The PDK used here is ASAP7 with modified .lib files: the timing, capacitance and power values were changed, while the .lef, .gds and wire RC files are unchanged. All results below are for the modified .lib, and differ from what the original PDK gives.

## src/rtl/div36x15_seq.sv

```systemverilog
// Sequential radix-2 restoring unsigned divider, 36-bit dividend by 15-bit divisor, one bit per clock.
// Optional DIV_ZERO_FAST_EN: a zero divisor skips the iteration loop and finishes on the next edge.
module div36x15_seq #(
  parameter int unsigned DW = 36,
  parameter int unsigned RW = 15
) (
  input  logic          clk,
  input  logic          rst,
  input  logic          start,
  input  logic [DW-1:0] dividend,
  input  logic [RW-1:0] divisor,
  output logic          ready,
  output logic          done,
  output logic [DW-1:0] quot,
  output logic [RW-1:0] rem,
  output logic          div_zero
);

  localparam int unsigned CW = $clog2(DW);

  typedef enum logic [1:0] {StIdle, StRun, StDone} state_e;

  state_e        state_q, state_d;
  logic [DW-1:0] sh_q, sh_d;
  // The partial remainder never reaches the divisor, so only its low RW bits are stored.
  // The trial value t carries the extra bit.
  logic [RW-1:0] p_q, p_d;
  logic [RW-1:0] d_q, d_d;
  logic [CW-1:0] count_q, count_d;
  logic [DW-1:0] quot_q, quot_d;
  logic [RW-1:0] rem_q, rem_d;
  logic          dz_q, dz_d;

  logic [RW:0]   t;
  logic [RW:0]   diff;
  logic          ge;

  always_comb begin
    state_d = state_q;
    sh_d    = sh_q;
    p_d     = p_q;
    d_d     = d_q;
    count_d = count_q;
    quot_d  = quot_q;
    rem_d   = rem_q;
    dz_d    = dz_q;

    t    = {p_q, sh_q[DW-1]};
    ge   = (t >= {1'b0, d_q});
    diff = t - {1'b0, d_q};

    case (state_q)
      StIdle: begin
        if (start) begin
          sh_d    = dividend;
          d_d     = divisor;
          p_d     = '0;
          count_d = CW'(DW - 1);
          state_d = StRun;
`ifdef DIV_ZERO_FAST_EN
          if (divisor == '0) begin
            quot_d  = '1;
            rem_d   = dividend[RW-1:0];
            dz_d    = 1'b1;
            state_d = StDone;
          end
`endif
        end
      end
      StRun: begin
        p_d  = ge ? diff[RW-1:0] : t[RW-1:0];
        sh_d = {sh_q[DW-2:0], ge};
        if (count_q == '0) begin
          // Results are published only on the transition into StDone.
          quot_d  = sh_d;
          rem_d   = p_d;
          dz_d    = (d_q == '0);
          state_d = StDone;
        end else begin
          count_d = count_q - CW'(1);
        end
      end
      StDone: begin
        state_d = StIdle;
      end
      default: begin
        state_d = StIdle;
      end
    endcase
  end

  always_ff @(posedge clk or posedge rst) begin
    if (rst) begin
      state_q <= StIdle;
      sh_q    <= '0;
      p_q     <= '0;
      d_q     <= '0;
      count_q <= '0;
      quot_q  <= '0;
      rem_q   <= '0;
      dz_q    <= 1'b0;
    end else begin
      state_q <= state_d;
      sh_q    <= sh_d;
      p_q     <= p_d;
      d_q     <= d_d;
      count_q <= count_d;
      quot_q  <= quot_d;
      rem_q   <= rem_d;
      dz_q    <= dz_d;
    end
  end

  assign ready    = (state_q == StIdle);
  assign done     = (state_q == StDone);
  assign quot     = quot_q;
  assign rem      = rem_q;
  assign div_zero = dz_q;

endmodule

```

## config.mk

```make
export PLATFORM = asap7
export DESIGN_NAME = div36x15_seq
export DESIGN_NICKNAME = d
export VERILOG_FILES = /design/src/rtl/div36x15_seq.sv
export SDC_FILE = /design/constraint.sdc
export NUM_CORES = 1
export LEC_CHECK = 0
export BC_NLDM_LIB_FILES = /design/modified/asap7sc7p5t_AO_RVT_FF_nldm_211120.lib /design/modified/asap7sc7p5t_INVBUF_RVT_FF_nldm_220122.lib /design/modified/asap7sc7p5t_OA_RVT_FF_nldm_211120.lib /design/modified/asap7sc7p5t_SIMPLE_RVT_FF_nldm_211120.lib /design/modified/asap7sc7p5t_SEQ_RVT_FF_nldm_220123.lib
export BUFFER_PORTS_ARGS = -buffer_cell BUFx4_ASAP7_75t_R
export CORE_ASPECT_RATIO = 1.4
export CORE_MARGIN = 1
export CORE_UTILIZATION = 45
export CORNER = BC
export CTS_CLUSTER_SIZE = 25
export DETAILED_ROUTE_END_ITERATION = 10
export GPL_ROUTABILITY_DRIVEN = 0
export GPL_TIMING_DRIVEN = 0
export PLACE_DENSITY_LB_ADDON = 0.08
export REMOVE_ABC_BUFFERS = 1
export SLEW_MARGIN = 30
export SYNTH_ARGS = -nofsm -noshare
export SYNTH_HDL_FRONTEND = slang
export SYNTH_SLANG_ARGS = --single-unit
```

## constraint.sdc

```tcl
# times in ps, capacitances in fF
create_clock -name clk -period 840 [get_ports clk]
set_clock_uncertainty 20 [all_clocks]
set_input_delay 42 -clock clk [delete_from_list [all_inputs] [get_ports clk]]
set_output_delay 42 -clock clk [all_outputs]
set_load 2 [all_outputs]
```

## asap7_excerpts/config.mk

```make
# From asap7/config.mk (excerpt)
# A value set with ?= is a default, which the design's own settings replace.
export DONT_USE_CELLS          = *x1p*_ASAP7* *xp*_ASAP7*
export DONT_USE_CELLS          += SDF* ICG*
export PLACE_DENSITY ?= 0.60
export MIN_ROUTING_LAYER       ?= M2
export MIN_CLK_ROUTING_LAYER   ?= M4
export MAX_ROUTING_LAYER       ?= M7
```

## asap7_excerpts/tech.lef

```lef
# From asap7/lef/asap7_tech_1x_201209.lef (excerpt)
LAYER M2
  TYPE ROUTING ;
  DIRECTION HORIZONTAL ;
  WIDTH 0.018 ;
  PITCH 0.045 0.036 ;
END M2
LAYER M3
  TYPE ROUTING ;
  DIRECTION VERTICAL ;
  PITCH 0.036 ;
  WIDTH 0.018 ;
END M3
LAYER M4
  TYPE ROUTING ;
  DIRECTION HORIZONTAL ;
  PITCH 0.048 ;
  WIDTH 0.024 ;
END M4
LAYER M5
  TYPE ROUTING ;
  DIRECTION VERTICAL ;
  PITCH 0.048 ;
  WIDTH 0.024 ;
END M5
LAYER M6
  TYPE ROUTING ;
  DIRECTION HORIZONTAL ;
  PITCH 0.064 ;
  WIDTH 0.032 ;
END M6
LAYER M7
  TYPE ROUTING ;
  DIRECTION VERTICAL ;
  PITCH 0.064 ;
  WIDTH 0.032 ;
  TYPE ROUTING ;
  DIRECTION VERTICAL ;
END M7
# From asap7/lef/asap7sc7p5t_28_R_1x_220121a.lef (excerpt)
SITE asap7sc7p5t
  CLASS CORE ;
  SIZE 0.054 BY 0.270 ;
END asap7sc7p5t
```

## asap7_excerpts/setRC.tcl

```tcl
# From asap7/setRC.tcl (excerpt)
# Resistance in kohm and capacitance in fF, per um of wire. Final timing uses extracted values instead.
set_layer_rc -layer M2 -resistance 4.62311E-02 -capacitance 1.84542E-01
set_layer_rc -layer M3 -resistance 3.63251E-02 -capacitance 1.53955E-01
set_layer_rc -layer M4 -resistance 2.03083E-02 -capacitance 1.89434E-01
set_layer_rc -layer M5 -resistance 1.93005E-02 -capacitance 1.71593E-01
set_layer_rc -layer M6 -resistance 1.18619E-02 -capacitance 1.76146E-01
set_layer_rc -layer M7 -resistance 1.25311E-02 -capacitance 1.47030E-01
set_wire_rc -signal -resistance 3.23151E-02 -capacitance 1.73323E-01
set_wire_rc -clock -resistance 5.13971E-02 -capacitance 1.44549E-01
```

## asap7_excerpts/modified/cells.lib

```liberty
/* modified .lib: these are not the original PDK's values */
/* Excerpt of the modified library that the flow read. It holds, for a selection of cell families,
   the type with the most total area after synthesis of run 1. Some cells of the worst setup path
   after layout of run 1 are included. Some of that path's arcs have their delay table, with only
   the index points near the path's slews and loads. Further tables are examples, with their first
   few index points only. Units and nominal conditions, the same in each file, are given once.
   Everything else is left out. */
/* /design/modified/asap7sc7p5t_AO_RVT_FF_nldm_211120.lib (modified) */
library (asap7sc7p5t_AO_RVT_FF_nldm_211120) {
  delay_model : table_lookup;
  capacitive_load_unit (1,ff);
  leakage_power_unit : "1pW";
  time_unit : "1ps";
  voltage_unit : "1V";
  nom_voltage : 0.77;
  lu_table_template (delay_template_7x7_x1) {
    variable_1 : input_net_transition;
    variable_2 : total_output_net_capacitance;
  }
  cell (AOI21x1_ASAP7_75t_R) {
    area : 0.11664;
    leakage_power () {
      value : 53.3231;
    }
    pin (Y) {
      direction : output;
      function : "(!A1 * !B) + (!A2 * !B)";
      max_capacitance : 23.04;
      timing () {
        related_pin : "A1";
        timing_sense : negative_unate;
        timing_type : combinational;
        cell_rise (delay_template_7x7_x1) {
          index_1 ("5, 10, 20");
          index_2 ("0.36, 0.72");
          values ( \
            "4.71483, 5.53345", \
            "5.4576, 6.36765", \
            "6.47382, 7.52171" \
          );
        }
      }
    }
    pin (A1) {
      direction : input;
      capacitance : 1.37617;
    }
    pin (A2) {
      direction : input;
      capacitance : 1.20964;
    }
    pin (B) {
      direction : input;
      capacitance : 1.3782;
    }
  }
}
/* /design/modified/asap7sc7p5t_INVBUF_RVT_FF_nldm_220122.lib (modified) */
library (asap7sc7p5t_INVBUF_RVT_FF_nldm_211120) {
  lu_table_template (delay_template_7x7_x1) {
    variable_1 : input_net_transition;
    variable_2 : total_output_net_capacitance;
  }
  cell (BUFx16f_ASAP7_75t_R) {
    area : 0.32076;
    pin (Y) {
      direction : output;
      function : "A";
      max_capacitance : 737.28;
      timing () {
        related_pin : "A";
        timing_sense : positive_unate;
        timing_type : combinational;
        cell_fall (delay_template_7x7_x1) {
          index_1 ("40, 80, 160");
          index_2 ("23.04, 46.08");
          values ( \
            "25.3455, 29.438", \
            "31.9809, 36.2067", \
            "41.2, 45.6795" \
          );
        }
      }
    }
    pin (A) {
      direction : input;
      capacitance : 2.31178;
    }
  }
  cell (BUFx2_ASAP7_75t_R) {
    area : 0.0729;
    leakage_power () {
      value : 53.9267;
    }
    pin (Y) {
      direction : output;
      function : "A";
      max_capacitance : 92.16;
    }
    pin (A) {
      direction : input;
      capacitance : 0.513567;
    }
  }
  cell (INVx1_ASAP7_75t_R) {
    area : 0.04374;
    leakage_power () {
      value : 16.3081;
    }
    pin (Y) {
      direction : output;
      function : "!A";
      max_capacitance : 46.08;
    }
    pin (A) {
      direction : input;
      capacitance : 0.615344;
    }
  }
  cell (INVx2_ASAP7_75t_R) {
    area : 0.05832;
    pin (Y) {
      direction : output;
      function : "!A";
      max_capacitance : 92.16;
      timing () {
        related_pin : "A";
        timing_sense : negative_unate;
        timing_type : combinational;
        cell_rise (delay_template_7x7_x1) {
          index_1 ("10, 20");
          index_2 ("1.44, 2.88");
          values ( \
            "7.59571, 10.3204", \
            "9.99333, 13.6281" \
          );
        }
      }
    }
    pin (A) {
      direction : input;
      capacitance : 1.1884;
    }
  }
  cell (INVx3_ASAP7_75t_R) {
    area : 0.0729;
    pin (Y) {
      direction : output;
      function : "!A";
      max_capacitance : 92.16;
      timing () {
        related_pin : "A";
        timing_sense : negative_unate;
        timing_type : combinational;
        cell_fall (delay_template_7x7_x1) {
          index_1 ("80, 160");
          index_2 ("23.04, 46.08");
          values ( \
            "50.7215, 76.0193", \
            "66.222, 99.5518" \
          );
        }
      }
    }
    pin (A) {
      direction : input;
      capacitance : 1.7635;
    }
  }
}
/* /design/modified/asap7sc7p5t_OA_RVT_FF_nldm_211120.lib (modified) */
library (asap7sc7p5t_OA_RVT_FF_nldm_211120) {
  lu_table_template (delay_template_7x7_x1) {
    variable_1 : input_net_transition;
    variable_2 : total_output_net_capacitance;
  }
  power_lut_template (power_template_7x7_x1) {
    variable_1 : input_transition_time;
    variable_2 : total_output_net_capacitance;
  }
  cell (OA211x2_ASAP7_75t_R) {
    area : 0.11664;
    pin (Y) {
      direction : output;
      function : "(A1 * B * C) + (A2 * B * C)";
      max_capacitance : 92.16;
      timing () {
        related_pin : "A1";
        timing_sense : positive_unate;
        timing_type : combinational;
        cell_rise (delay_template_7x7_x1) {
          index_1 ("10, 20");
          index_2 ("1.44, 2.88");
          values ( \
            "15.7918, 17.9113", \
            "17.8692, 20.0401" \
          );
        }
      }
    }
    pin (A1) {
      direction : input;
      capacitance : 0.454579;
    }
    pin (A2) {
      direction : input;
      capacitance : 0.479152;
    }
    pin (B) {
      direction : input;
      capacitance : 0.367094;
    }
    pin (C) {
      direction : input;
      capacitance : 0.375699;
    }
  }
  cell (OA21x2_ASAP7_75t_R) {
    area : 0.10206;
    leakage_power () {
      value : 99.4501;
    }
    pin (Y) {
      direction : output;
      function : "(A1 * B) + (A2 * B)";
      max_capacitance : 92.16;
      internal_power () {
        related_pin : "B";
        when : "(!A1 * A2)";
        rise_power (power_template_7x7_x1) {
          index_1 ("5, 10, 20");
          index_2 ("1.44, 2.88");
          values ( \
            "0.24321, 0.254465", \
            "0.236601, 0.24711", \
            "0.231274, 0.238794" \
          );
        }
      }
    }
    pin (A1) {
      direction : input;
      capacitance : 0.51942;
    }
    pin (A2) {
      direction : input;
      capacitance : 0.544732;
    }
    pin (B) {
      direction : input;
      capacitance : 0.53451;
    }
  }
}
/* /design/modified/asap7sc7p5t_SIMPLE_RVT_FF_nldm_211120.lib (modified) */
library (asap7sc7p5t_SIMPLE_RVT_FF_nldm_250407) {
  lu_table_template (delay_template_7x7) {
    variable_1 : input_net_transition;
    variable_2 : total_output_net_capacitance;
  }
  power_lut_template (power_template_7x7) {
    variable_1 : input_transition_time;
    variable_2 : total_output_net_capacitance;
  }
  cell (AND2x2_ASAP7_75t_R) {
    area : 0.08748;
    cell_leakage_power : 53.0059;
    leakage_power () {
      value : 53.0059;
    }
    pin (Y) {
      direction : output;
      function : "(A * B)";
      max_capacitance : 92.16;
      timing () {
        related_pin : "B";
        timing_sense : positive_unate;
        timing_type : combinational;
        cell_fall (delay_template_7x7) {
          index_1 ("40, 80, 160, 320");
          index_2 ("1.44, 2.88, 5.76, 11.52, 23.04");
          values ( \
            "21.929, 24.1322, 27.7943, 34.3468, 46.8962", \
            "28.2534, 30.6276, 34.4804, 41.1141, 53.7286", \
            "37.3254, 39.9958, 44.0857, 50.919, 63.5688", \
            "50.6873, 53.6464, 58.2393, 65.5674, 78.4004" \
          );
        }
      }
    }
    pin (A) {
      direction : input;
      capacitance : 0.678632;
    }
    pin (B) {
      direction : input;
      capacitance : 0.692413;
    }
  }
  cell (MAJx2_ASAP7_75t_R) {
    area : 0.13122;
    cell_leakage_power : 60.8962;
    leakage_power () {
      value : 60.8962;
    }
    pin (Y) {
      direction : output;
      function : "(A * B) + (A * C) + (B * C)";
      max_capacitance : 92.16;
      timing () {
        related_pin : "A";
        timing_sense : positive_unate;
        timing_type : combinational;
        cell_rise (delay_template_7x7) {
          index_1 ("5, 10, 20");
          index_2 ("1.44, 2.88");
          values ( \
            "14.5688, 16.8228", \
            "15.835, 18.0856", \
            "18.3398, 20.5836" \
          );
        }
      }
    }
    pin (A) {
      direction : input;
      capacitance : 0.745901;
    }
    pin (B) {
      direction : input;
      capacitance : 1.41329;
    }
    pin (C) {
      direction : input;
      capacitance : 1.21708;
    }
  }
  cell (NAND2x1_ASAP7_75t_R) {
    area : 0.08748;
    cell_leakage_power : 59.1485;
    leakage_power () {
      value : 59.1485;
    }
    pin (Y) {
      direction : output;
      function : "(!A) + (!B)";
      max_capacitance : 46.08;
      timing () {
        related_pin : "A";
        timing_sense : negative_unate;
        timing_type : combinational;
        cell_rise (delay_template_7x7) {
          index_1 ("10, 20, 40, 80");
          index_2 ("11.52, 23.04, 46.08");
          values ( \
            "29.036, 52.0653, 98.0757", \
            "31.6903, 54.7533, 100.764", \
            "37.0394, 60.1068, 106.156", \
            "47.7158, 70.8907, 116.932" \
          );
        }
      }
      internal_power () {
        related_pin : "B";
        rise_power (power_template_7x7) {
          index_1 ("5, 10, 20");
          index_2 ("0.72, 1.44");
          values ( \
            "0.398848, 0.436069", \
            "0.363773, 0.396066", \
            "0.351373, 0.370692" \
          );
        }
      }
    }
    pin (A) {
      direction : input;
      capacitance : 0.971082;
    }
    pin (B) {
      direction : input;
      capacitance : 0.972495;
    }
  }
  cell (NOR2x1_ASAP7_75t_R) {
    area : 0.08748;
    cell_leakage_power : 20.6428;
    leakage_power () {
      value : 20.6428;
    }
    pin (Y) {
      direction : output;
      function : "(!A * !B)";
      max_capacitance : 46.08;
      timing () {
        related_pin : "A";
        timing_sense : negative_unate;
        timing_type : combinational;
        cell_rise (delay_template_7x7) {
          index_1 ("5, 10, 20");
          index_2 ("0.72, 1.44");
          values ( \
            "5.4229, 6.93272", \
            "6.39697, 7.95498", \
            "7.65188, 9.50947" \
          );
        }
      }
    }
    pin (A) {
      direction : input;
      capacitance : 1.06765;
    }
    pin (B) {
      direction : input;
      capacitance : 1.08211;
    }
  }
  cell (OR3x1_ASAP7_75t_R) {
    area : 0.08748;
    cell_leakage_power : 40.0437;
    leakage_power () {
      value : 40.0437;
    }
    pin (Y) {
      direction : output;
      function : "(A) + (B) + (C)";
      max_capacitance : 46.08;
      timing () {
        related_pin : "A";
        timing_sense : positive_unate;
        timing_type : combinational;
        cell_rise (delay_template_7x7) {
          index_1 ("5, 10");
          index_2 ("0.72, 1.44, 2.88");
          values ( \
            "9.28654, 11.2215, 14.8482", \
            "10.5947, 12.5321, 16.1658" \
          );
        }
      }
    }
    pin (A) {
      direction : input;
      capacitance : 0.712528;
    }
    pin (B) {
      direction : input;
      capacitance : 0.668374;
    }
    pin (C) {
      direction : input;
      capacitance : 0.704432;
    }
  }
  cell (TIEHIx1_ASAP7_75t_R) {
    area : 0.04374;
    cell_leakage_power : 0.605392;
    leakage_power () {
      value : 0.605392;
    }
    pin (H) {
      direction : output;
      function : "1";
    }
  }
  cell (XNOR2x1_ASAP7_75t_R) {
    area : 0.17496;
    cell_leakage_power : 128.295;
    leakage_power () {
      value : 128.295;
    }
    pin (Y) {
      direction : output;
      function : "(A * B) + (!A * !B)";
      max_capacitance : 46.08;
      timing () {
        related_pin : "A";
        timing_sense : non_unate;
        timing_type : combinational;
        cell_rise (delay_template_7x7) {
          index_1 ("5, 10");
          index_2 ("0.72, 1.44");
          values ( \
            "5.33765, 6.76388", \
            "6.46672, 7.86607" \
          );
        }
      }
    }
    pin (A) {
      direction : input;
      capacitance : 1.76528;
    }
    pin (B) {
      direction : input;
      capacitance : 1.7842;
    }
  }
}
/* /design/modified/asap7sc7p5t_SEQ_RVT_FF_nldm_220123.lib (modified) */
library (asap7sc7p5t_SEQ_RVT_FF_nldm_220123) {
  lu_table_template (delay_template_7x7) {
    variable_1 : input_net_transition;
    variable_2 : total_output_net_capacitance;
  }
  power_lut_template (passive_power_template_7x1) {
    variable_1 : input_transition_time;
  }
  cell (DFFASRHQNx1_ASAP7_75t_R) {
    area : 0.37908;
    leakage_power () {
      value : 156.35;
    }
    pin (QN) {
      direction : output;
      function : "IQN";
      max_capacitance : 46.08;
      timing () {
        related_pin : "CLK";
        timing_sense : non_unate;
        timing_type : rising_edge;
        cell_fall (delay_template_7x7) {
          index_1 ("10, 20");
          index_2 ("11.52, 23.04");
          values ( \
            "80.8061, 111.286", \
            "83.8888, 114.363" \
          );
        }
      }
    }
    pin (CLK) {
      direction : input;
      capacitance : 0.52831;
      internal_power () {
        when : "(!D * !RESETN * !SETN * !QN)";
        rise_power (passive_power_template_7x1) {
          index_1 ("5, 10");
          values ( \
            "0.498405, 0.491193" \
          );
        }
      }
    }
    pin (D) {
      direction : input;
      capacitance : 0.6546;
    }
    pin (RESETN) {
      direction : input;
      capacitance : 0.843054;
    }
    pin (SETN) {
      direction : input;
      capacitance : 1.22268;
    }
    ff (IQN,IQNN) {
      clear : "!SETN";
      clocked_on : "CLK";
      next_state : "!D";
      preset : "!RESETN";
    }
  }
}
```

(results with the modified .lib)
Yosys cells after proc, flatten, opt, wreduce, memory -nomap -nowiden
Cells that the tools add are included.
{ "op_classes": {"n_addsub": 2, "n_lt_le_gt_ge": 1, "n_eq_ne": 5, "n_mux": 11, "reduce_logical": 9} }
{ "op_table": {"columns": ["operator", "count"], "rows": [
  ["one-hot mux 36 bit (2 select lines)", 1],
  ["two-way mux 36 bit", 1],
  ["two-way mux 15 bit", 2],
  ["one-hot mux 15 bit (2 select lines)", 1],
  [">= comparator 16 x 15 -> 1 bit", 1],
  ["zero test 15 bit", 1],
  ["subtractor 15 bit", 1],
  ["two-way mux 6 bit", 2],
  ["one-hot mux 6 bit (2 select lines)", 1],
  ["AND reduction 2 bit", 4],
  ["zero test 6 bit", 1],
  ["inequality test 2 bit (second input constant)", 3],
  ["subtractor 6 x 1 -> 6 bit (second input constant)", 1],
  ["two-way mux 2 bit", 2],
  ["one-hot mux 2 bit (2 select lines)", 1],
  ["AND reduction 3 bit", 1],
  ["equality test 2 x 1 -> 1 bit (second input constant)", 1],
  ["equality test 2 bit (second input constant)", 1],
  ["zero test 2 bit", 1],
  ["nonzero test 2 bit", 1]
]} }
{ "word_totals": {"regBits": 126, "inputBits": 54, "word_cells": 36} }

Logic depth before layout (Yosys ltp)
Gate-level depths: netlist of run 1.
{ "logic_depth": {"depth_word": 3, "mapped_depth": 12} }

Least setup slack after synthesis of run 1
OpenSTA, ideal clock, no wires.
{ "synth_path": {"path_type": "register to register", "startpoint": "reg d_q[0]", "endpoint": "reg rem_q[11] (netlist: rem[11])", "setup_ps": 15.9, "t_arrival_ps": 237.2, "t_required_ps": 804.1, "setup_slack_ps": 566.9, "stages_incl_launch_ff": 13, "n_path_buf": 2, "cell_sequence": "DFFASRHQNx1 > INVx1 > AND2x2 > FAx1 > MAJx2 > OA211x2 > OA211x2 > OA21x2 > BUFx6f > AND2x2 > INVx2 > OA211x2 > BUFx3"} }
{ "synth_between": {"elab_chain_cells": 2, "word_cells_on_any_way": 3, "classes_between": "1 x add/sub; 1 x order compare; 1 x mux"} }
{ "synth_lines": {"columns": ["item", "line_no", "source"], "rows": [
  ["start: declaration", "28", "logic [RW-1:0] d_q, d_d;"],
  ["start signal: assignment", "97", "d_q <= '0;"],
  ["start signal: assignment", "106", "d_q <= d_d;"],
  ["subtractor 15 bit / >= comparator 16 x 15 -> 1 bit (equally long branches)", "50, 49", null],
  ["two-way mux 15 bit *", "71", "p_d = ge ? diff[RW-1:0] : t[RW-1:0];"],
  ["end signal: assignment", "109", "rem_q <= rem_d;"],
  ["end: declaration", "31", "logic [RW-1:0] rem_q, rem_d;"]
]} }
Mark *: on every way between the ends. The rest lies on a longest branch, timed or not.
A chain may end at the register's enable or synchronous reset.

Worst setup path in the final report of run 1
{ "layout_path": {"startpoint": "reg state_q[1]", "endpoint": "reg rem_q[12] (netlist: rem[12])"} }
{ "layout_between": {"elab_chain_cells": 2} }
{ "layout_lines": {"columns": ["item", "line_no", "source"], "rows": [
  ["start: declaration", "23", "state_e state_q, state_d;"],
  ["start signal: assignment", "94", "state_q <= StIdle;"],
  ["start signal: assignment", "103", "state_q <= state_d;"],
  ["equality test 2 x 1 -> 1 bit", "52", "case (state_q)"],
  ["AND reduction 2 bit (no line)", null, null]
]} }
Every way passes these cells.

Use of the excerpt's cells after synthesis of run 1
{ "synth_cell_usage": {"columns": ["cell_type", "count", "total_area_um2"], "rows": [
  ["DFFASRHQNx1", 126, 47.764],
  ["NAND2x1", 87, 7.611],
  ["OA21x2", 69, 7.042],
  ["OA211x2", 46, 5.365],
  ["AOI21x1", 41, 4.782],
  ["INVx1", 71, 3.106],
  ["BUFx2", 37, 2.697],
  ["AND2x2", 29, 2.537],
  ["XNOR2x1", 12, 2.100],
  ["OR3x1", 14, 1.225],
  ["MAJx2", 7, 0.919],
  ["NOR2x1", 5, 0.437],
  ["INVx2", 6, 0.350],
  ["INVx3", 1, 0.073],
  ["TIEHIx1", 1, 0.044],
  ["other types (26)", 128, 15.469],
  ["all cells", 680, 101.521]
]} }

Worst setup path after layout of run 1, arc by arc
Loads are pin plus wire capacitance. Wire resistance can move a delay away from a plain table lookup.
{ "layout_launch": {"path_type": "register to register", "launch_clock_arrival_ps": 52.9} }
{ "layout_arcs": {"columns": ["cell_type", "arc", "edge_in_out", "wire_delay_in_ps", "in_slew_ps", "load_cap_fF", "cell_delay_ps", "out_arrival_ps"], "rows": [
  ["DFFASRHQNx1", "CLK -> QN", "rise -> fall", 0.0, 10.0, 15.76, 89.9, 142.8],
  ["AND2x2", "B -> Y", "fall -> fall", 3.6, 103.2, 12.86, 44.5, 190.9],
  ["NAND2x1", "A -> Y", "fall -> rise", 1.1, 36.4, 19.37, 49.6, 241.6],
  ["INVx3", "A -> Y", "rise -> fall", 5.9, 99.5, 26.74, 54.3, 301.8],
  ["BUFx16f", "A -> Y", "fall -> fall", 0.5, 87.2, 24.08, 29.1, 331.5],
  ["AND2x2", "B -> Y", "fall -> fall", 13.7, 46.3, 3.23, 25.5, 370.6],
  ["INVx2", "A -> Y", "fall -> rise", 0.2, 12.0, 1.78, 8.7, 379.5],
  ["OA211x2", "A1 -> Y", "rise -> rise", 0.2, 10.4, 0.77, 14.9, 394.6]
]} }
{ "layout_capture": {"t_arrival_ps": 394.7, "t_required_ps": 856.8, "setup_slack_ps": 462.1} }

(results with the modified .lib)
==> metrics, run 1 <==
Sw Ratio=0.269; Top FF cell, synth=DFFASRHQNx1; RSZ-0062 raised after global routing=false; layout overhead on the synthesized area=31.9%; P_int=between 0.001 and 0.0015 W; sw power=approximately 0.00052 W; post-synth top area share=0.470; Post CTS Setup Buffer Count=0; register area=47.8 um^2; Clock Power Share=0.188; Routed Wire Length=about 2100 um; CTS tree=done; layout cell share with drive strength beyond 1=0.451; CTS Root Cell=BUFx4; CTS buffer count=17; max-slew violation count=0; Rows=65; vias in the first global route=between 7000 and 8000; CP required=857 ps; 1st-iter DRT viols=approximately 110; Leak=between 50 and 60 nW; post-synth top area cell=DFFASRHQNx1; # H-tree levels=4; worst hold path class=input pin to flip-flop; Synthesis Warnings=1; sequential fraction of the synthesis area=0.470; # nets final=between 1000 and 1500; PwrDens=~14000 mW/mm^2; ant diodes=0; Clk pin slew, worst setup/hold paths=between 10 and 15 ps; max cap viols=0; vias per cell=approximately 6.5; Post-synth top cells=DFFASRHQNx1 (126), NAND2x1 (87), INVx1 (71); Post-Syn Area=102 um^2; CP arrival=about 390 ps; startpoint types=flip-flop; Design Power=approximately 0.0019 W; slew margin rel.=0.499; HPWL Detailed=1480 um; fraction of registers with async set/reset=1.00; top-count cell post-synth=DFFASRHQNx1; Core ar.=222 um^2; Seq pwr share=0.354; antenna viol nets, final=0; status=completed; global-route wire length before repair=between 3000 and 4000 um; DRC=0; Final period util=0.450; number of fill cells in the layout=approximately 1200; IO Count=~110; largest net degree at the start of global routing=43; fmax=2650 MHz; Netlist cell types=slightly above 40; Die Wd=14.7 um; multi-input logic area=46.0 um^2; largest cells by area after synthesis=DFFASRHQNx1 (47%), NAND2x1 (7.5%), OA21x2 (6.9%); setup violators final=0; via count=between 7000 and 8000; grt ovf=0; total negative slack=0 ps; Avg Synthesized Cell Area=~0.15 um^2; CP endpoint kind=flip-flop; TritonRoute pass-1 iters=4; Die ar.=291 um^2; synthesized flop and latch total=roughly 130; worst vdd ir=about 0.0031 V; Gate power share=0.458; critical setup path kind=flip-flop to flip-flop; worst slew pin tran=roughly 160 ps; min Tclk post-route=~380 ps; gr usage total=0.0912; clock sink count=126; Syn Inst Count=680; # port buffers=~110; Clock Path Buffers=2; Initial Utilization=0.458; routed len/inst=approximately 1.8 um; final hold vios=0; Chip Height=~20 um; critical-path maximum fanout=25; Clock Latency Late Sink=55 ps
[kinds of logic after synthesis]
family,share of synthesized area
buffers and inverters,0.0765
adder cells (fa/ha/maj),0.0111
other,0.000431
AND/OR/NAND/NOR,0.151
AO/OA/AOI/OAI,0.243
XOR/XNOR,0.0475
flip-flops,0.470
[power groups by stage]
| stage | logic, W | clock network [W] | registers [W] |
|---|---|---|---|
| after floorplan | 0.000658 | 0 | 0.000678 |
| after global placement | 0.000852 | 0 | 0.000693 |
| after detailed placement | 0.000864 | 0 | 0.000688 |
| after CTS | 0.000881 | 0.000366 | 0.000682 |
| after global routing | 0.000912 | 0.000372 | 0.000689 |
| final | 0.000880 | 0.000362 | 0.000681 |
[cell usage in the layout, fill, tap and decap left out, drive strengths merged]
master	count
AO22	3
AO21	25
AOI221	1
OR3	14
OA211	46
AOI22	1
OR2	11
NAND2	87
OA22	2
FA	1
XOR2	7
AND2	34
AOI211	1
AOI21	41
XNOR2	22
AND5	1
DFFASRHQN	126
INV	80
AO32	9
OAI21	6
OR4	1
OA31	3
OA21	69
OAI22	7
TIEHI	126
NAND3	1
NOR2	5
AND3	11
BUF	252
AO222	1
MAJ	7
AND4	5
AO221	3
[registers in the layout (all words and copies together) (netlist names)]
register / flops
d_q: 15
div_zero: 1
count_q: 6
rem: 15
p_q: 15
quot: 36
state_q: 2
sh_q: 36
[stage by stage]
| stage | area [um^2] | hold slack [ps] | instances | setup slack (ps) | utilization |
|---|---|---|---|---|---|
| 5_1_grt | 134 | 0.0926 | 1139 | 450 | 0.604 |
| 3_3_place_gp | 117 | 20.1 | 992 | 256 | 0.530 |
| 6_report | 134 | 2.59 | 1139 | 462 | 0.604 |
| 4_1_cts | 133 | 0.0990 | 1128 | 469 | 0.600 |
| 2_1_floorplan | 103 | 19.0 | 755 | 361 | - |
| 3_5_place_dp | 121 | 21.4 | 1003 | 472 | 0.545 |
[worst max-delay path, cell delays in order (launching register included)]
cell and delay, ps:
DFFASRHQNx1 90, AND2x2 44, NAND2x1 50, INVx3 54, BUFx16f 29, AND2x2 26
INVx2 9, OA211x2 15
[cell type report]
type | instances | share of cell area
clock inverters | 2 | 0.00109
repair buffers | 223 | 0.164
multi-input cells | 425 | 0.344
tie cells | 126 | 0.0412
flip-flops and latches | 126 | 0.357
inverters | 78 | 0.0268
clock buffers | 29 | 0.0387
well taps | 130 | 0.0283
[path summary, 6_finish.rpt]
| kind | startpoint | end | slack [ps] | cells after the start |
|---|---|---|---|---|
| hold reg to reg | count_q[5] | count_q[5] | 22 | 1 |
| hold / removal | divisor[2] | d_q[2] | 3 | 4 |
| max in group asynchronous | rst | rem[14] | 700 | 8 |
| min in group asynchronous | rst | sh_q[29] | 6 | 5 |
| setup / recovery | state_q[1] | rem[12] | 462 | 7 |
| setup reg to reg | state_q[1] | rem[12] | 462 | 7 |
[timing repair]
action / 4_1_cts / 5_1_grt
endpoints found under the hold margin: 66 / 11
resized for setup: 0 / 0
hold buffers: 94 / 11
[routing by layer]
metal	share of wire	track usage	wire length [um]
M2	0.34	0.180	704
M3	0.55	0.203	1140
M4	0.077	0.0303	160
M5	0.036	0.0292	76
M6	0	0	0
M7	0	0	0
(Power assumes the default switching activity.)
==> run 2: changes to the inputs <==
==> constraint.sdc (replaced) <==
# times in ps, capacitances in fF
create_clock -name clk -period 380 [get_ports clk]
set_clock_uncertainty 20 [all_clocks]
set_input_delay 19 -clock clk [delete_from_list [all_inputs] [get_ports clk]]
set_output_delay 19 -clock clk [all_outputs]
set_load 2 [all_outputs]
(results with the modified .lib)
==> metrics, run 2 (synthesized netlist as in run 1, its figures left out) <==
M2 wire length=about 730 um; antenna viol nets, final=0; fmax=between 2000 and 3000 MHz; final hold vios=0; Sw Ratio=0.260; vias in the first global route=7876; vias per cell=roughly 6.2; Rows=between 60 and 70; RSZ-0062 raised after global routing=false; Leak=56.3 nW; R2R setup slack=19 ps; worst hold path class=input pin to flip-flop; sw power=0.00120 W; max-slew violation count=0; post-placement cell count=1003; crit path from=state_q[0]; CP required=397 ps; clock sink count=around 130; cell area after layout=between 100 and 150 um^2; largest net degree at the start of global routing=43; Clock Path Buffers=2; CP endpoint kind=flip-flop; DP Area=between 100 and 150 um^2; FF-to-FF End=rem[12]; final cell count without fillers=1273; Die ar.=a little under 300 um^2; 1st-iter DRT viols=between 100 and 150; IO Count=about 110; critical setup path kind=flip-flop to flip-flop; most common cell after layout, fill and taps aside=BUFx2; Clk pin slew, worst setup/hold paths=~10 ps; DRC=0; # H-tree levels=4; setup violators final=0; gr usage total=0.0955; TritonRoute pass-1 iters=3; Core ar.=~220 um^2; Final period util=0.950; Routed Wire Length=about 2200 um; routed len/inst=about 1.7 um; most frequent cells in the layout=BUFx2 (233), DFFASRHQNx1 (126), TIEHIx1 (126); critical-path maximum fanout=25; worst slew pin tran=about 160 ps; CTS tree=done; grt ovf=0; worst reg-to-reg path cell count=8; Critical Path End=rem[12]; Clock Power Share=0.174; via count=~8000; # port buffers=107; min Tclk post-route=around 360 ps; max cap viols=0; # nets final=around 1200; CTS Root Cell=BUFx4; number of fill cells in the layout=1145; Chip Height=approximately 20 um; global-route wire length before repair=~3600 um; ant diodes=0; layout overhead on the synthesized area=41.6%; Initial Utilization=0.458; Top Layer Used=M5; slew margin rel.=0.501; worst vdd ir=a little over 0.007 V; P_int=between 0.003 and 0.004 W; layout cell share with drive strength beyond 1=0.515; Gate power share=0.498; Seq pwr share=0.328; M3 wire len=~1200 um; PwrDens=31900 mW/mm^2; status=completed; RR Startpoint=state_q[0]; HPWL Detailed=between 1000 and 1500 um; CTS buffer count=17; startpoint types=flip-flop; CP arrival=approximately 380 ps; M4 wire length=between 150 and 200 um; Clock Latency Late Sink=about 54 ps; Die Wd=between 10 and 15 um
## run 2: how the worst min path moves through the flow
stage	slack, ps	end	cells after the start	start
2_1_floorplan	-0.6	d_q[7]	1	divisor[7]
3_3_place_gp	14	d_q[6]	2	divisor[6]
3_5_place_dp	11	quot[24]	2	rst
4_1_cts	-13	d_q[2]	5	divisor[2]
5_1_grt	5	sh_q[0]	6	dividend[0]
6_report	8	sh_q[0]	6	dividend[0]
## run 2: repair_timing
action / CTS / global route
gates resized for setup: 0 / 1
hold buffers: 209 / 24
setup buffers: 0 / 6
setup endpoints to repair: 0 / 3
endpoints found under the hold margin: 111 / 12
## run 2: area by class of cell
class | count | area (um^2) | area share
clock inverters | 2 | 0.146 | 0.00101
tie cells | 126 | 5.51 | 0.0383
flip-flops and latches | 126 | 47.8 | 0.332
inverters | 78 | 3.60 | 0.0250
well taps | 130 | 3.79 | 0.0264
multi-input cells | 425 | 46.0 | 0.320
clock buffers | 29 | 5.18 | 0.0360
repair buffers | 357 | 31.8 | 0.221
## run 2: metrics by stage
stage	power, W	setup WS [ps]	TNS, ps	hold WS, ps	util
5_1_grt	0.00471	6.02	0	4.81	0.648
3_5_place_dp	0.00343	12.1	0	11.3	0.545
3_3_place_gp	0.00342	-204	-14064	14.3	0.530
6_report	0.00459	18.9	0	7.98	0.648
2_1_floorplan	0.00295	-99.5	-3159	-0.601	-
4_1_cts	0.00458	8.67	0	-12.5	0.638
## run 2: metal layers
| layer | vias to the layer above | global-route usage |
|---|---|---|
| M6 | 0 | 0 |
| M1 | 3036 | - |
| M4 | 74 | 0.0303 |
| M2 | 4473 | 0.185 |
| M5 | 0 | 0.0289 |
| M3 | 368 | 0.218 |
| M7 | - | 0 |
## run 2: power groups by stage
stage | logic [W] | clock network [W] | registers, W
floorplan | 0.00145 | 0 | 0.00150
finish | 0.00229 | 0.000800 | 0.00150
CTS | 0.00227 | 0.000809 | 0.00151
detailed placement | 0.00191 | 0 | 0.00152
global placement | 0.00188 | 0 | 0.00153
global route | 0.00236 | 0.000823 | 0.00152
## run 2: critical path: stages (launching register included)
cell and delay, ps:
DFFASRHQNx1 61, INVx2 31, AND2x2 38, NAND2x1 51, INVx4 46, BUFx16f 28, AND2x2 24, INVx2 9
OA211x2 15
==> run 3: changes to the inputs <==
==> constraint.sdc (replaced) <==
# times in ps, capacitances in fF
create_clock -name clk -period 340 [get_ports clk]
set_clock_uncertainty 20 [all_clocks]
set_input_delay 17 -clock clk [delete_from_list [all_inputs] [get_ports clk]]
set_output_delay 17 -clock clk [all_outputs]
set_load 2 [all_outputs]
(results with the modified .lib)
==> metrics, run 3 (synthesized netlist as in run 1, its figures left out) <==
status=completed; register area=~48 um^2; Clock Path Buffers=2; ant diodes=0; RSZ-0062 raised after global routing=false; Design Power=around 0.0051 W; Gate power share=0.498; Clk pin slew, worst setup/hold paths=between 10 and 15 ps; # H-tree levels=4; worst hold path class=input pin to flip-flop; sw power=between 0.001 and 0.0015 W; TritonRoute pass-1 iters=3; HPWL Detailed=roughly 1500 um; PwrDens=around 36000 mW/mm^2; CP required=357 ps; CP arrival=342 ps; global-route wire length before repair=between 3000 and 4000 um; most frequent cells in the layout=BUFx2 (234), DFFASRHQNx1 (126), TIEHIx1 (126); Rows=65; Leak=~56 nW; DRC=0; 1st-iter DRT viols=~110; hold depth=6; Chip Height=~20 um; critical setup path kind=flip-flop to flip-flop; vias per cell=about 6.3; multi-input logic area=46.1 um^2; # port buffers=around 110; worst reg-to-reg path cell count=8; worst vdd ir=about 0.0079 V; Die Wd=approximately 15 um; Final period util=0.957; layout cell share with drive strength beyond 1=0.514; min Tclk post-route=~330 ps; setup violators final=0; startpoint types=flip-flop; vias in the first global route=between 7000 and 8000; CTS buffer count=17; worst slack, placed=-27.9 ps; P_int=approximately 0.0038 W; Hold WS=~5.9 ps; total negative slack=0 ps; layout overhead on the synthesized area=41.3%; Core ar.=roughly 220 um^2; grt ovf=0; worst slew pin tran=between 150 and 200 ps; slowest CP cell=DFFASRHQNx1; critical-path cell list=INVx2, AND2x2, NAND2x2, INVx5, BUFx16f, AND2x2, INVx2, OA211x2; routed len/inst=around 1.7 um; M3 wire len=1230 um; Clock Power Share=0.175; max-slew violation count=0; critical-path maximum fanout=25; Seq pwr share=0.328; final hold vios=0; CP endpoint kind=flip-flop; slew margin rel.=0.507; Die ar.=291 um^2; gr usage total=0.0958; largest net degree at the start of global routing=43; max cap viols=0; clock sink count=126; M4 wire length=around 170 um; via count=7974; CTS Root Cell=BUFx4; Final WS setup=between 10 and 15 ps; number of fill cells in the layout=about 1100; Routed Wire Length=about 2200 um; IO Count=108; Sw Ratio=0.261; Clock Latency Late Sink=around 54 ps; # nets final=between 1000 and 1500; M2 wire length=roughly 730 um; CTS tree=done; antenna viol nets, final=0; fmax=around 3100 MHz; Initial Utilization=0.458; CP max stage delay=approximately 61 ps; most common cell after layout, fill and taps aside=BUFx2
==> run 3: cell type report <==
cell class                 instances  area share
tie                              126      0.0384
multi-input combinational        425       0.321
inverter                          78      0.0252
tap                              130      0.0264
sequential                       126       0.333
clock inverter                     2     0.00102
clock buffer                      29      0.0361
timing repair buffer             353       0.219
==> run 3: stage by stage <==
stage | cells | instance area (um^2) | util
after floorplan | 755 | 103 | -
after global placement | 992 | 117 | 0.530
after detailed placement | 1003 | 121 | 0.545
after CTS | 1243 | 142 | 0.638
after global routing | 1269 | 143 | 0.647
final | 1269 | 143 | 0.647
==> run 3: worst paths after layout <==
path                       slack (ps)    endpoint   startpoint
max                                15     rem[12]   state_q[0]
min                                 6     sh_q[0]  dividend[0]
max reg2reg                        15     rem[12]   state_q[0]
min reg2reg                        22  count_q[5]   count_q[5]
max in group asynchronous         186     p_q[10]          rst
min in group asynchronous          11    quot[25]          rst
==> run 3: power groups by stage <==
stage / sequential, W / combinational (W) / clock [W]
final: 0.00168 / 0.00255 / 0.000895
after global routing: 0.00170 / 0.00264 / 0.000920
after CTS: 0.00168 / 0.00254 / 0.000904
after detailed placement: 0.00170 / 0.00213 / 0
after global placement: 0.00171 / 0.00211 / 0
after floorplan: 0.00168 / 0.00163 / 0
==> run 3: metal layers <==
metal  track usage  share of wire
M5          0.0289          0.035
M6               0              0
M2           0.186           0.33
M3           0.219           0.56
M7               0              0
M4          0.0303          0.075
==> run 3: timing repair <==
item | CTS | global route
endpoints found under the hold margin | 123 | 13
setup endpoints to repair | 31 | 2
cloned | 0 | 0
resized for setup | 2 | 1
hold buffers | 208 | 26
setup buffers | 1 | 0
==> run 3: critical path: cells and delay by family, from the launching register on <==
kind	cells	cell delay, ps
buffers and inverters	4	95
and+or+nand+nor	3	95
DFF	1	61
AOI/OAI and AO/OA	1	15
